[config.mk]
export PLATFORM = ihp-sg13g2
export DESIGN_NAME = deflate_bit_packer
export DESIGN_NICKNAME = d
export VERILOG_FILES = /design/src/rtl/deflate_bit_packer.sv
export SDC_FILE = /design/constraint.sdc
export NUM_CORES = 1
export LEC_CHECK = 0
export BUFFER_PORTS_ARGS = -buffer_cell sg13g2_buf_2
export CAP_MARGIN = 20
export CORE_MARGIN = 24
export CORE_UTILIZATION = 55
export CTS_BUF_LIST = sg13g2_buf_16
export DETAILED_ROUTE_END_ITERATION = 8
export PLACE_DENSITY = 0.78
export SETUP_SLACK_MARGIN = 0.1
export SLEW_MARGIN = 15
export SYNTH_ARGS = -nofsm -noshare
export SYNTH_HDL_FRONTEND = slang
export SYNTH_SLANG_ARGS = --single-unit
export TNS_END_PERCENT = 100
[constraint.sdc]
create_clock -name clk -period 1.66 [get_ports clk]
set_clock_uncertainty 0.2 [all_clocks]
set_input_delay 0.166 -clock clk [delete_from_list [all_inputs] [get_ports clk]]
set_output_delay 0.166 -clock clk [all_outputs]
set_load 0.005 [all_outputs]
[src/rtl/deflate_bit_packer.sv]
// deflate_bit_packer
//   Packs variable-length LSB-first bit chunks (0..32 bits per cycle) into a
//   contiguous bitstream and emits 32-bit little-endian words with a
//   valid/ready handshake. On the last chunk of a stream, the final partial
//   word is zero-padded to a byte boundary and flagged with out_last. A stream
//   that ends exactly on a word boundary, or is empty, closes with an empty
//   terminal word (bytes=0, last=1).
//
// Ports
//   clk, rst_n            clock, asynchronous active-low reset
//   in_valid/in_ready     input chunk handshake
//   in_size, in_data      chunk length (0..32, larger clamps) and bits
//   in_last               chunk closes the stream
//   out_valid/out_ready   output word handshake
//   out_data, out_bytes   packed word and number of valid bytes (0..4)
//   out_last              terminal word of the stream
//   err                   sticky: [0] chunk dropped (in_ready=0), [1] in_size>32
module deflate_bit_packer #(
  parameter int unsigned DATA_WIDTH = 32,
  parameter int unsigned SIZE_WIDTH = 6,
  parameter int unsigned BUF_WIDTH  = 64
) (
  input  logic                  clk,
  input  logic                  rst_n,
  input  logic                  in_valid,
  input  logic [SIZE_WIDTH-1:0] in_size,
  input  logic [DATA_WIDTH-1:0] in_data,
  input  logic                  in_last,
  output logic                  in_ready,
  output logic                  out_valid,
  input  logic                  out_ready,
  output logic [DATA_WIDTH-1:0] out_data,
  output logic [2:0]            out_bytes,
  output logic                  out_last,
  output logic [1:0]            err
);

  localparam int unsigned FillW = $clog2(BUF_WIDTH) + 1;
  localparam logic [FillW-1:0] WordBits = FillW'(DATA_WIDTH);

  typedef enum logic [0:0] {StRun, StFlush} state_e;

  state_e                  state_q, state_d;
  logic [BUF_WIDTH-1:0]    buf_q, buf_d;
  logic [FillW-1:0]        fill_q, fill_d;
  logic                    out_valid_q, out_valid_d;
  logic [DATA_WIDTH-1:0]   out_data_q, out_data_d;
  logic [2:0]              out_bytes_q, out_bytes_d;
  logic                    out_last_q, out_last_d;
  logic [1:0]              err_q, err_d;

  logic                    ready_run;
  logic                    accept;
  logic                    slot_free;
  logic                    pop;
  logic                    term;
  logic                    term_done;
  logic                    size_big;
  logic [SIZE_WIDTH-1:0]   size_eff;
  logic [DATA_WIDTH-1:0]   mask;
  logic [BUF_WIDTH-1:0]    chunk_ext;
  logic [BUF_WIDTH-1:0]    buf_shift;
  logic [FillW-1:0]        pos;

  // ---------------------------------------------------------------------------
  // FSM: state register
  // ---------------------------------------------------------------------------
  always_ff @(posedge clk or negedge rst_n) begin
    if (!rst_n) begin
      state_q <= StRun;
    end else begin
      state_q <= state_d;
    end
  end

  // FSM: next state
  always_comb begin
    state_d = state_q;
    unique case (state_q)
      StRun:   if (accept && in_last) state_d = StFlush;
      StFlush: if (term_done)         state_d = StRun;
      default: state_d = StRun;
    endcase
  end

  // FSM: outputs
  always_comb begin
    ready_run = (state_q == StRun) && (fill_q <= WordBits);
    // Held low while reset is asserted so no chunk looks accepted.
    in_ready  = rst_n && ready_run;
  end

  // ---------------------------------------------------------------------------
  // Datapath control
  // ---------------------------------------------------------------------------
  always_comb begin
    size_big  = in_size > SIZE_WIDTH'(DATA_WIDTH);
    size_eff  = size_big ? SIZE_WIDTH'(DATA_WIDTH) : in_size;
    mask      = (size_eff == SIZE_WIDTH'(DATA_WIDTH)) ? '1
                : ((DATA_WIDTH'(1) << size_eff) - DATA_WIDTH'(1));
    chunk_ext = BUF_WIDTH'(in_data & mask);

    accept    = in_valid && ready_run;
    slot_free = !out_valid_q || out_ready;
    pop       = slot_free && (fill_q >= WordBits);
    // The terminal word is issued once; while it waits in the slot
    // (out_valid & out_last) no second one may be generated.
    term      = (state_q == StFlush) && slot_free && (fill_q < WordBits) &&
                !(out_valid_q && out_last_q);
    term_done = (state_q == StFlush) && out_valid_q && out_last_q && out_ready;

    buf_shift = pop ? (buf_q >> DATA_WIDTH) : buf_q;
    pos       = pop ? (fill_q - WordBits) : fill_q;
  end

  // Next-state for accumulator, output slot and error flags
  always_comb begin
    buf_d       = buf_shift;
    fill_d      = fill_q;
    out_valid_d = out_valid_q;
    out_data_d  = out_data_q;
    out_bytes_d = out_bytes_q;
    out_last_d  = out_last_q;
    err_d       = err_q | {in_valid && size_big, in_valid && !ready_run};

    if (pop) begin
      fill_d = fill_q - WordBits;
    end
    if (accept) begin
      buf_d  = buf_shift | (chunk_ext << pos);
      fill_d = fill_d + FillW'(size_eff);
    end

    if (pop) begin
      out_valid_d = 1'b1;
      out_data_d  = buf_q[DATA_WIDTH-1:0];
      out_bytes_d = 3'd4;
      out_last_d  = 1'b0;
    end else if (term) begin
      // Bits above fill are always zero, so the low word is already padded.
      out_valid_d = 1'b1;
      out_data_d  = buf_q[DATA_WIDTH-1:0];
      out_bytes_d = 3'((fill_q + FillW'(7)) >> 3);
      out_last_d  = 1'b1;
      buf_d       = '0;
      fill_d      = '0;
    end else if (out_ready) begin
      out_valid_d = 1'b0;
    end
  end

  always_ff @(posedge clk or negedge rst_n) begin
    if (!rst_n) begin
      buf_q       <= '0;
      fill_q      <= '0;
      out_valid_q <= 1'b0;
      out_data_q  <= '0;
      out_bytes_q <= '0;
      out_last_q  <= 1'b0;
      err_q       <= '0;
    end else begin
      buf_q       <= buf_d;
      fill_q      <= fill_d;
      out_valid_q <= out_valid_d;
      out_data_q  <= out_data_d;
      out_bytes_q <= out_bytes_d;
      out_last_q  <= out_last_d;
      err_q       <= err_d;
    end
  end

  assign out_valid = out_valid_q;
  assign out_data  = out_data_q;
  assign out_bytes = out_bytes_q;
  assign out_last  = out_last_q;
  assign err       = err_q;

endmodule

# Yosys cells after proc, flatten, opt, wreduce, memory -nomap -nowiden
# Cells that the tools add are included.
[totals] regBits=111 out_inout_bits=40
[classes] add_sub_neg=4 n_lt_le_gt_ge=4 n_eq_ne=1 shifts=2 n_mux=22 bitwise=4 reduce_logical=20
[ops] op="$mux 64" n=4
[ops] op="$mux 32" n=3
[ops] op="$or 64x64->64" n=1
[ops] op="$shl 32x7->64" n=1
[ops] op="$and 32x32->32" n=1
[ops] op="$shl 1x6->32 const A" n=1
[ops] op="$sub 32x1->32 const B" n=1
[ops] op="$mux 7" n=4
[ops] op="$logic_and 1x1->1" n=14
[ops] op="$add 7x6->7" n=1
[ops] op="$ge 7x6->1 const B" n=1
[ops] op="$le 7x6->1 const B" n=1
[ops] op="$lt 7x6->1 const B" n=1
[ops] op="$mux 1" n=7
[ops] op="$sub 7x6->7 const B" n=1
[ops] op="$add 6x3->6 const B" n=1
[ops] op="$eq 6x6->1 const B" n=1
[ops] op="$gt 6x6->1 const B" n=1
[ops] op="$mux 3" n=2
[ops] op="$mux 6" n=1
[ops] op="$logic_not 1->1" n=3
[ops] op="$reduce_bool 3->1" n=1
[ops] op="$or 2x2->2" n=1
[ops] op="$pmux 1 s2" n=1
[ops] op="3 further kinds" n=3

# Logic depth before layout (Yosys ltp)
# Gate-level depths: netlist (run 1).
[logic_depth] depth_word=11 depth_mapped=12 mapped_depth_nobuf=7

# Least setup slack after synthesis (run 1)
# Ideal clock, no wire load.
[synth_timing] path_kind="register -> register" from="register fill_q[0]" to="register buf_q[27]" setup_time_ns=0.128 arrival_time_ns=1.286 setup_slack_ns=0.046 stages_incl_launch_ff=13 cell_sequence="dfrbpq_1 > buf_8 > or3_1 > buf_4 > o21ai_1 > and2_1 > buf_8 > nand2_2 > buf_4 > nor2_2 > buf_8 > a22oi_1 > o21ai_1"
[synth_via] elab_chain_cells=8
[synth_lines] element="from (decl)" line_no="45" rtl="logic [FillW-1:0] fill_q, fill_d;"
[synth_lines] element="from (signal assigned)" line_no="163" rtl="fill_q <= fill_d;"
[synth_lines] element="$ge 7x6->1" line_no="105" rtl="pop = slot_free && (fill_q >= WordBits);"
[synth_lines] element="$logic_and 1x1->1" line_no="105"
[synth_lines] element="$mux 7" line_no="113" rtl="pos = pop ? (fill_q - WordBits) : fill_q;"
[synth_lines] element="$shl 32x7->64" line_no="130" rtl="buf_d = buf_shift | (chunk_ext << pos);"
[synth_lines] element="$or 64x64->64" line_no="130"
[synth_lines] element="$mux 64" line_no="129" rtl="if (accept) begin"
[synth_lines] element="$mux 64" line_no="139" rtl="end else if (term) begin"
[synth_lines] element="$mux 64 (*)" line_no="134" rtl="if (pop) begin"
[synth_lines] element="via buf_d[27]" line_no="44" rtl="logic [BUF_WIDTH-1:0] buf_q, buf_d;"
[synth_lines] element="to (signal assigned)" line_no="162" rtl="buf_q <= buf_d;"
[synth_lines] element="to (decl)" line_no="44"
# Mark *: on every way through the listed nets, which the timed path passes. The rest lies on a longest branch.
# A chain may end at the register's enable or synchronous reset.

# Worst setup path in the final report (run 1)
[layout_timing] from="register fill_q[0]" to="register buf_q[30]"
# The elaborated chain is that of the path after synthesis.

==> flow_metrics.tcl, run 1 <==
set metrics [dict create \
    power_density_nw_per_um2 792 \
    postRouteAntennaNets 0 \
    critPathCaptureType "flip-flop" \
    cts-root-buf "buf_16" \
    pin_count_of_the_biggest_net_entering_global_routing 17 \
    hold_depth 3 \
    insertedDiodeCount 0 \
    postRouteWirelength_um 43800 \
    cap_violations 0 \
    p_leak_nw 607 \
    final_layout_size_suffix_gt1_share_pct 23.1 \
    filler_cell_count 1201 \
    floorplan.initialDensity_pct 56.8 \
    portBuffers 82 \
    fp.dieW_um 215 \
    rr_worst_depth 11 \
    violations "fanout limit, setup timing" \
    antenna_violations_before_repair 0 \
    internal_dissipation_mw 10.4 \
    syn-cell-area_um2 15400 \
    io-pin-count 83 \
    power.clock.fraction_pct 14.0 \
    post-route-drc-count 0 \
    gpl.final_weighted_congestion 0.558 \
    maxSlewHeadroom_pct 88.3 \
    seqPwrFrac_pct 33.0 \
    regToRegStartpoint "fill_q[0]" \
    routedLengthmetal2_um 20900 \
    cts_num_sinks 111 \
    fp.coreArea_um2 27200 \
    grt_pass1_wl_um 64700 \
    htree_levels 4 \
    required_ps 1550 \
    power.switching_mw 5.43 \
    syn_area_per_cell_um2 15.5 \
    worst_ep_arrival_time_ps 1770 \
    cts_tree "built" \
    flip_flop_and_latch_count_after_synthesis 111 \
    clkLatencyLatePin_ps 230 \
    crit-reg2reg-capture "buf_q[30]" \
    crit_path_start_kind "flip-flop" \
    pre_cts_ws_ps -330 \
    first_global_vias 9088 \
    commonest_cells_after_routing_fill_and_taps_aside "281 x buf_1, 179 x buf_2, 109 x dfrbpq_1" \
    hold_viol_final 0 \
    timing_worst_slew_pin_value_ps 292 \
    place.detailed.hpwl_um 34600 \
    wl_metal3_um 17900 \
    synth.net_count 1038 \
    drv_fanout 1 \
    min_path_type "in -> reg" \
    timing.final.crit_share_pct 113 \
    cts.reportedPaths.clkPinSlew_ps 30 \
    timing_max_transition_violations_final 0 \
    num_tap_cells 0 \
    status "finished, violations left" \
    vias_per_cell 6.88 \
    worst-setup-path-type "reg -> reg" \
    cts_inserted_buffers 17 \
    vias 9810 \
    finalSetupViolCount 70 \
    setup-tns-final_ps -9080 \
    die-area_um2 46400 \
    synth-seq-area-share_pct 35.3 \
    yosysWarnings 1 \
    mostFrequentLayoutCell "buf_1" \
    grt_use_total_pct 12.3 \
    hp-start "out_ready" \
    placement_rows 43 \
    netlist-cell-type-count 37 \
    globalRoute.totalOverflow 0 \
    postLayoutSetupSlackWorst_ps -224 \
    cp_max_fo 7 \
    fmax_mhz 531 \
    vdd_ir_drop_max_mv 24.8 \
    finalNetCount 1470 \
    layout_area_growth_over_synthesis_pct 29.8 \
    die_h_um 215 \
    whs_endpoint "fill_q[6]" \
    power_frac_comb_pct 52.9 \
    timing.final.crit_period_ps 1880 \
    r2r_slack_ps -220 \
    switching_share_pct 34.2 \
    wl_per_cell_um 30.7 \
    number_of_drc_markers_after_the_initial_detailed_route_iteration 1077 \
    syn_inst 995 \
    wl_metal4_um 5030 \
    drt_first_pass_iters 5 \
    rsz_0062_raised_after_global_routing "yes" \
    maximum_root_to_sink_buffer_count 2 \
]
## worst max-delay path by stage
stage / startpoint / end / slack [ps]
6_report: fill_q[0] / buf_q[30] / -220
5_1_grt: fill_q[0] / buf_q[58] / -320
4_1_cts: fill_q[0] / buf_q[26] / -130
3_5_place_dp: fill_q[0] / buf_q[52] / -330
3_3_place_gp: fill_q[0] / buf_q[52] / -260
2_1_floorplan: fill_q[0] / buf_q[27] / 50
## routing by layer
metal / GRT usage, % / part of all wire (%) / up-vias
Metal1: - / - / 4582
Metal2: 31.7 / 48 / 4522
Metal3: 17.9 / 41 / 700
Metal4: 1.17 / 11 / 6
Metal5: 0 / 0.066 / -
## worst max-delay path, stage by stage (launching register included)
cell and delay, ps:
dfrbpq_2 200, buf_8 90, buf_16 70, buf_1 60, nand2b_1 80, a221oi_1 270, buf_8 150, buf_1 80
mux4_1 270, mux2_1 160, a22oi_1 60, o21ai_1 70
## cells by family (layout without fill, tap and decap cells)
group / count (synthesis) / in the layout / share of synthesized area, %
AOI/OAI and AO/OA: 254 / 254 / 17.7
xor gates and xnor gates: 7 / 7 / 0.659
and+or+nand+nor: 388 / 388 / 22.3
buffers and inverters: 128 / 559 / 8.63
muxes: 107 / 107 / 15.4
DFF: 111 / 111 / 35.3
## cells in the mapped netlist
cell | count | area (µm²)
xnor2_1 | 7 | 102
nand3b_1 | 2 | 25.4
buf_8 | 13 | 307
nand3_1 | 39 | 354
nor3_1 | 19 | 172
or4_1 | 4 | 58.1
mux2_1 | 84 | 1520
nor4_1 | 11 | 120
and4_1 | 9 | 131
inv_1 | 26 | 142
nor4_2 | 1 | 21.8
a221oi_1 | 37 | 537
mux2_2 | 1 | 20.0
nand2_2 | 1 | 10.9
buf_2 | 20 | 181
and3_1 | 13 | 165
or3_1 | 4 | 50.8
nor2_2 | 10 | 109
nor3_2 | 2 | 32.7
a21oi_2 | 11 | 160
nor2_1 | 79 | 573
and2_1 | 33 | 299
or2_1 | 14 | 127
nand2b_1 | 30 | 272
inv_2 | 1 | 7.26
buf_4 | 12 | 174
buf_1 | 53 | 385
a21oi_1 | 57 | 517
o21ai_1 | 76 | 689
buf_16 | 3 | 136
nand4_1 | 13 | 142
a22oi_1 | 52 | 564
nor2b_1 | 11 | 99.8
a21o_1 | 21 | 267
nand2_1 | 93 | 675
dfrbpq_1 | 111 | 5440
mux4_1 | 22 | 838
## repair_timing
item | in CTS | in global routing
setup endpoints to repair | 72 | 96
hold buffers | 3 | 1
setup buffers | 21 | 35
resized for setup | 42 | 64
hold endpoints to repair | 3 | 1
pin swaps | 44 | 58
## sequential cells by signal, indices dropped and copies added, names as in the netlist
signal / cells
buf_q: 64
err: 2
fill_q: 7
out_bytes: 3
out_data: 32
out_last: 1
out_valid: 1
state_q: 1
## power groups by stage
| stage | Combinational (mW) | Clock (mW) | Sequential, mW |
|---|---|---|---|
| after floorplan | 4.56 | 0 | 5.10 |
| after global placement | 7.18 | 0 | 5.23 |
| after detailed placement | 7.37 | 0 | 5.25 |
| after CTS | 7.73 | 2.24 | 5.23 |
| after global routing | 8.93 | 2.34 | 5.29 |
| final | 8.39 | 2.22 | 5.24 |
## stage by stage
step | utilization, % | instances | area [µm²] | hold WS [ps] | total power [mW]
after floorplan | - | 995 | 15500 | 60.2 | 9.66
after global placement | 67.3 | 1348 | 18300 | 70.9 | 12.4
after detailed placement | 67.3 | 1348 | 18300 | 81.6 | 12.6
after CTS | 71.7 | 1390 | 19500 | 31.3 | 15.2
after global routing | 73.7 | 1426 | 20000 | 6.61 | 16.6
final | 73.7 | 1426 | 20000 | 53.8 | 15.9
## cell type report
cell class | count | area (µm²) | share of cell area [%]
Multi-Input combinational cell | 756 | 8890 | 44.4
Clock inverter | 1 | 5.44 | 0.0272
Inverter | 27 | 151 | 0.752
Clock buffer | 17 | 771 | 3.85
Timing Repair Buffer | 514 | 4760 | 23.8
Sequential cell | 111 | 5440 | 27.2
Power figures use the tool's default switching activity.
==> run 2, diff against run 1 <==
- CORE_UTILIZATION: 55 -> 60
- PLACE_DENSITY: 0.78 -> 0.81
- clock period: 1.66 -> 1.8 ns (I/O delays scaled with it)
==> run 2 against run 1 <==
  * Final area down 0.66%
  * The flow still finishes with violations (fanout limit, setup timing)
  * Largest power group unchanged
  * Cell count down 1.8%
  * Wire length is 2.8% higher
  * Clock-buffer cell count is the same
==> flow_metrics.tcl, run 2 (synthesized netlist as in run 1, its figures left out) <==
set metrics [dict create \
    status "finished, violations left" \
    violations "fanout limit, setup timing" \
    hold_viol_final 0 \
    wl_per_cell_um 32.1 \
    drv_fanout 1 \
    cts-root-buf "buf_16" \
    fp.coreArea_um2 24800 \
    pre_cts_ws_ps -147 \
    cell_count_post_placement 1311 \
    portBuffers 82 \
    crit-reg2reg-capture "buf_q[41]" \
    commonest_cells_after_routing_fill_and_taps_aside "272 x buf_1, 166 x buf_2, 109 x dfrbpq_1" \
    top_layer_used "Metal5" \
    cp_max_fo 7 \
    die_h_um 208 \
    finalNetCount 1445 \
    largest_reg_flops 64 \
    wl_metal4_um 6580 \
    clkLatencyLatePin_ps 240 \
    drt_first_pass_iters 5 \
    timing.final.crit_period_ps 2010 \
    antenna_violations_before_repair 0 \
    regToRegStartpoint "fill_q[0]" \
    layout.cells.non_filler 1401 \
    rr_worst_depth 11 \
    crit_path_start_kind "flip-flop" \
    vias_per_cell 7.17 \
    final_layout_size_suffix_gt1_share_pct 22.4 \
    power_density_nw_per_um2 737 \
    fp.dieW_um 208 \
    routedLengthmetal2_um 20000 \
    num_tap_cells 0 \
    insertedDiodeCount 0 \
    place_area_um2 17900 \
    post-route-drc-count 0 \
    cts_num_sinks 111 \
    number_of_drc_markers_after_the_initial_detailed_route_iteration 1233 \
    cap_violations 0 \
    grt_use_total_pct 13.0 \
    globalRoute.totalOverflow 0 \
    place.detailed.hpwl_um 33800 \
    fmax_mhz 498 \
    final_cell_area_um2 19900 \
    htree_levels 4 \
    vdd_ir_drop_max_mv 15.7 \
    r2r_slack_ps -210 \
    finalSetupViolCount 56 \
    rsz_0062_raised_after_global_routing "yes" \
    timing_max_transition_violations_final 0 \
    timing_worst_slew_pin_value_ps 336 \
    grt_pass1_wl_um 64200 \
    io-pin-count 83 \
    critPathCaptureType "flip-flop" \
    floorplan.initialDensity_pct 62.1 \
    fin_worst_hold_slack_ps 30.8 \
    mostFrequentLayoutCell "buf_1" \
    postLayoutSetupSlackWorst_ps -210 \
    worst_ep_arrival_time_ps 1890 \
    timing.final.crit_share_pct 112 \
    p_leak_nw 485 \
    maxSlewHeadroom_pct 86.6 \
    filler_cell_count 941 \
    vias 10000 \
    first_global_vias 9205 \
    cts.reportedPaths.clkPinSlew_ps 30 \
    layout_area_growth_over_synthesis_pct 28.9 \
    worst-setup-path-type "reg -> reg" \
    post-route-util_pct 80.0 \
    setup-tns-final_ps -4450 \
    top_register "buf_q" \
    pin_count_of_the_biggest_net_entering_global_routing 17 \
    fin_total_pwr_mw 14.6 \
    gpl.final_weighted_congestion 0.632 \
    hp-start "out_ready" \
    required_ps 1680 \
    cts_inserted_buffers 17 \
    hold_depth 4 \
    maximum_root_to_sink_buffer_count 2 \
    wl_metal3_um 18200 \
    whs_endpoint "state_q" \
    die-area_um2 43400 \
    placement_rows 41 \
    postRouteAntennaNets 0 \
    min_path_type "in -> reg" \
    cts_tree "built" \
    postRouteWirelength_um 45000 \
]
[run 2: layout make-up]
cell class	instances	area, µm²	share of cell area (%)
timing repair buffer	489	4610	23.2
sequential	111	5440	27.4
inverter	27	151	0.757
clock buffer	17	771	3.88
multi-input combinational	756	8910	44.8
clock inverter	1	5.44	0.0274
[run 2: critical path, cell delays in order (launching register included)]
cell and delay (ps):
dfrbpq_2 230, buf_1 100, buf_8 80, nand2b_1 90
a221oi_1 200, buf_2 150, inv_2 40, mux4_1 240
o21ai_1 200, buf_2 160, a221oi_1 100, o21ai_1 70
[run 2: report_power, final]
part	switching, mW	total [mW]	internal (mW)
clock	0.696	2.06	1.36
combinational	4.03	7.75	3.73
sequential	0.342	4.83	4.49
total	5.07	14.6	9.58
[run 2: worst max-delay path by stage]
stage	startpoint	to	slack (ps)	depth (start not counted)
2_1_floorplan	fill_q[0]	buf_q[27]	190	12
3_3_place_gp	fill_q[0]	buf_q[42]	-150	11
3_5_place_dp	in_size[1]	buf_q[42]	-150	11
4_1_cts	fill_q[0]	buf_q[26]	-9	11
5_1_grt	fill_q[0]	buf_q[36]	-280	12
6_report	fill_q[0]	buf_q[41]	-210	11
[run 2: routing by layer]
| metal | global-route usage, % | vias to the layer above |
|---|---|---|
| Metal4 | 2.42 | 32 |
| Metal1 | - | 4532 |
| Metal2 | 32.9 | 4596 |
| Metal5 | 0 | - |
| Metal3 | 18.7 | 888 |
[run 2: what timing repair did]
| action | CTS | global route |
|---|---|---|
| pin swaps | 47 | 46 |
| resized for setup | 75 | 38 |
| hold buffers | 2 | 1 |
| hold endpoints to repair | 2 | 2 |
| endpoints found under the setup margin | 69 | 72 |
| setup buffers | 33 | 36 |
==> run 3, diff against run 2 <==
- clock period: 1.8 -> 2.4 ns (I/O delays scaled with it)
==> run 3 against run 2 <==
  * The flow finishes with violations (fanout limit)
  * Worst setup slack better by 500 ps
  * Register-to-register slack better by 500 ps
  * Wire length is 16% lower
  * Via count is 16% lower
  * Final area is 15% lower
  * Combinational power is 43% lower
  * Die area stayed put
  * Critical path type unchanged
  * Critical endpoint is now buf_q[14]
  * Largest power group unchanged
  * Highest routed layer unchanged
==> flow_metrics.tcl, run 3 (synthesized netlist as in run 1, its figures left out) <==
set metrics [dict create \
    status "finished, violations left" \
    violations "fanout limit" \
    fp.coreArea_um2 24800 \
    maxSlewHeadroom_pct 78.2 \
    filler_cell_count 1216 \
    required_ps 2290 \
    place.detailed.hpwl_um 31200 \
    finalNetCount 1191 \
    htree_levels 4 \
    min_path_type "in -> reg" \
    vdd_ir_drop_max_mv 6.24 \
    grt_pass1_wl_um 58000 \
    setup-tns-final_ps 0 \
    fmax_mhz 475 \
    num_tap_cells 0 \
    fin_worst_hold_slack_ps 76.7 \
    die_h_um 208 \
    cp_max_fo 8 \
    first_global_vias 8287 \
    rr_worst_depth 11 \
    r2r_slack_ps 290 \
    launch_point_of_the_worst_path "fill_q[0]" \
    commonest_cells_after_routing_fill_and_taps_aside "135 x buf_1, 110 x dfrbpq_1, 95 x buf_2" \
    drv_fanout 1 \
    post-route-drc-count 0 \
    timing.final.crit_share_pct 87.7 \
    hp-start "out_ready" \
    crit_end "buf_q[14]" \
    power_density_nw_per_um2 565 \
    portBuffers 82 \
    p_leak_nw 595 \
    rsz_0062_raised_after_global_routing "no" \
    cts_tree "built" \
    worst-setup-path-type "reg -> reg" \
    final_layout_size_suffix_gt1_share_pct 12.5 \
    cap_violations 0 \
    routedLengthmetal2_um 17300 \
    drt_first_pass_iters 7 \
    cts.reportedPaths.clkPinSlew_ps 30 \
    finalSetupViolCount 0 \
    maximum_root_to_sink_buffer_count 2 \
    regToRegStartpoint "fill_q[0]" \
    cts_num_sinks 111 \
    timing_worst_slew_pin_value_ps 547 \
    placement_rows 41 \
    post-route-util_pct 68.2 \
    die-area_um2 43400 \
    pin_count_of_the_biggest_net_entering_global_routing 17 \
    clkLatencyLatePin_ps 220 \
    hold_viol_final 0 \
    largest_reg_flops 64 \
    postLayoutSetupSlackWorst_ps 295 \
    cts-root-buf "buf_16" \
    number_of_drc_markers_after_the_initial_detailed_route_iteration 786 \
    path_cells "buf_8 -> buf_2 -> buf_1 -> buf_1 -> nand2b_1 -> a22oi_1 -> a221oi_1 -> a21oi_2 -> mux2_1 -> a221oi_1 -> nor2_1" \
    top_register "buf_q" \
    crit_path_top_delay_cell "a221oi_1" \
    layout_area_growth_over_synthesis_pct 9.87 \
    worst_ep_arrival_time_ps 2000 \
    wl_metal3_um 16600 \
    globalRoute.totalOverflow 0 \
    floorplan.initialDensity_pct 62.1 \
    io-pin-count 83 \
    final_cell_area_um2 17000 \
    pre_cts_ws_ps 181 \
    mostFrequentLayoutCell "buf_1" \
    postRouteWirelength_um 37800 \
    slowest_delay_ps 250 \
    cts_inserted_buffers 17 \
    gpl.final_weighted_congestion 0.664 \
    crit-reg2reg-capture "buf_q[14]" \
    timing_max_transition_violations_final 0 \
    grt_use_total_pct 11.7 \
    postRouteAntennaNets 0 \
    vias_per_cell 7.35 \
    vias 8436 \
    fp.dieW_um 208 \
    crit_path_start_kind "flip-flop" \
    place_area_um2 16100 \
    antenna_violations_before_repair 0 \
    insertedDiodeCount 0 \
    timing.final.crit_period_ps 2110 \
    critPathCaptureType "flip-flop" \
    wl_per_cell_um 33.0 \
    wl_metal4_um 3900 \
]
run 3: changes by cell type in the layout (fill, tap and decap cells not counted), moves of 5 or more:
cell	previous run	this run
a21oi_1	43	57
nor3_1	13	19
buf_2	166	95
mux2_1	79	84
nor2_1	69	79
nor2_2	20	10
nand2_2	10	1
mux2_2	6	1
buf_1	272	135
nand2_1	84	93
buf_8	42	1
a21oi_2	25	11
nor3_2	8	2
run 3: where the power goes:
group	switching (mW)	internal, mW	total, mW
Clock	0.499	1.02	1.52
Combinational	2.56	1.88	4.44
Sequential	0.245	3.37	3.61
run 3: worst min path at each step:
| stage | depth (start not counted) | slack [ps] | end |
|---|---|---|---|
| finish | 4 | 80 | state_q |
| detailed placement | 2 | 80 | buf_q[52] |
| floorplan | 2 | 60 | buf_q[47] |
| CTS | 2 | 10 | err[0] |
| global route | 4 | 40 | state_q |
| global placement | 2 | 70 | buf_q[52] |
run 3: worst max-delay path, delay by kind of cell, from the launching register on:
kind | cells | cell delay (ps)
buf+inv | 4 | 500
compound gates | 4 | 690
flops | 1 | 220
mux | 1 | 200
simple gates | 2 | 160
run 3: cell type report:
type	count	area, µm²	share of cell area [%]
clock inverters	1	5.44	0.0321
inverters	27	149	0.878
repair buffers	235	1930	11.4
flip-flops and latches	111	5440	32.1
multi-input cells	756	8660	51.1
clock buffers	17	771	4.55
run 3: metrics by stage:
stage / cells / power [mW]
5_1_grt: 1147 / 10.0
6_report: 1147 / 9.57
2_1_floorplan: 995 / 6.68
3_5_place_dp: 1126 / 7.94
3_3_place_gp: 1126 / 7.84
4_1_cts: 1145 / 9.49
run 3: per-layer routing:
layer | share of wire, % | global-route usage (%)
Metal5 | 0.23 | 0
Metal2 | 46 | 28.2
Metal4 | 10 | 1.56
Metal3 | 44 | 18.2
run 3: what timing repair did:
action / in CTS / in global routing
hold buffers: 1 / 1
setup buffers: 0 / 1
resized for setup: 0 / 1
setup endpoints to repair: 0 / 5
hold endpoints to repair: 1 / 1
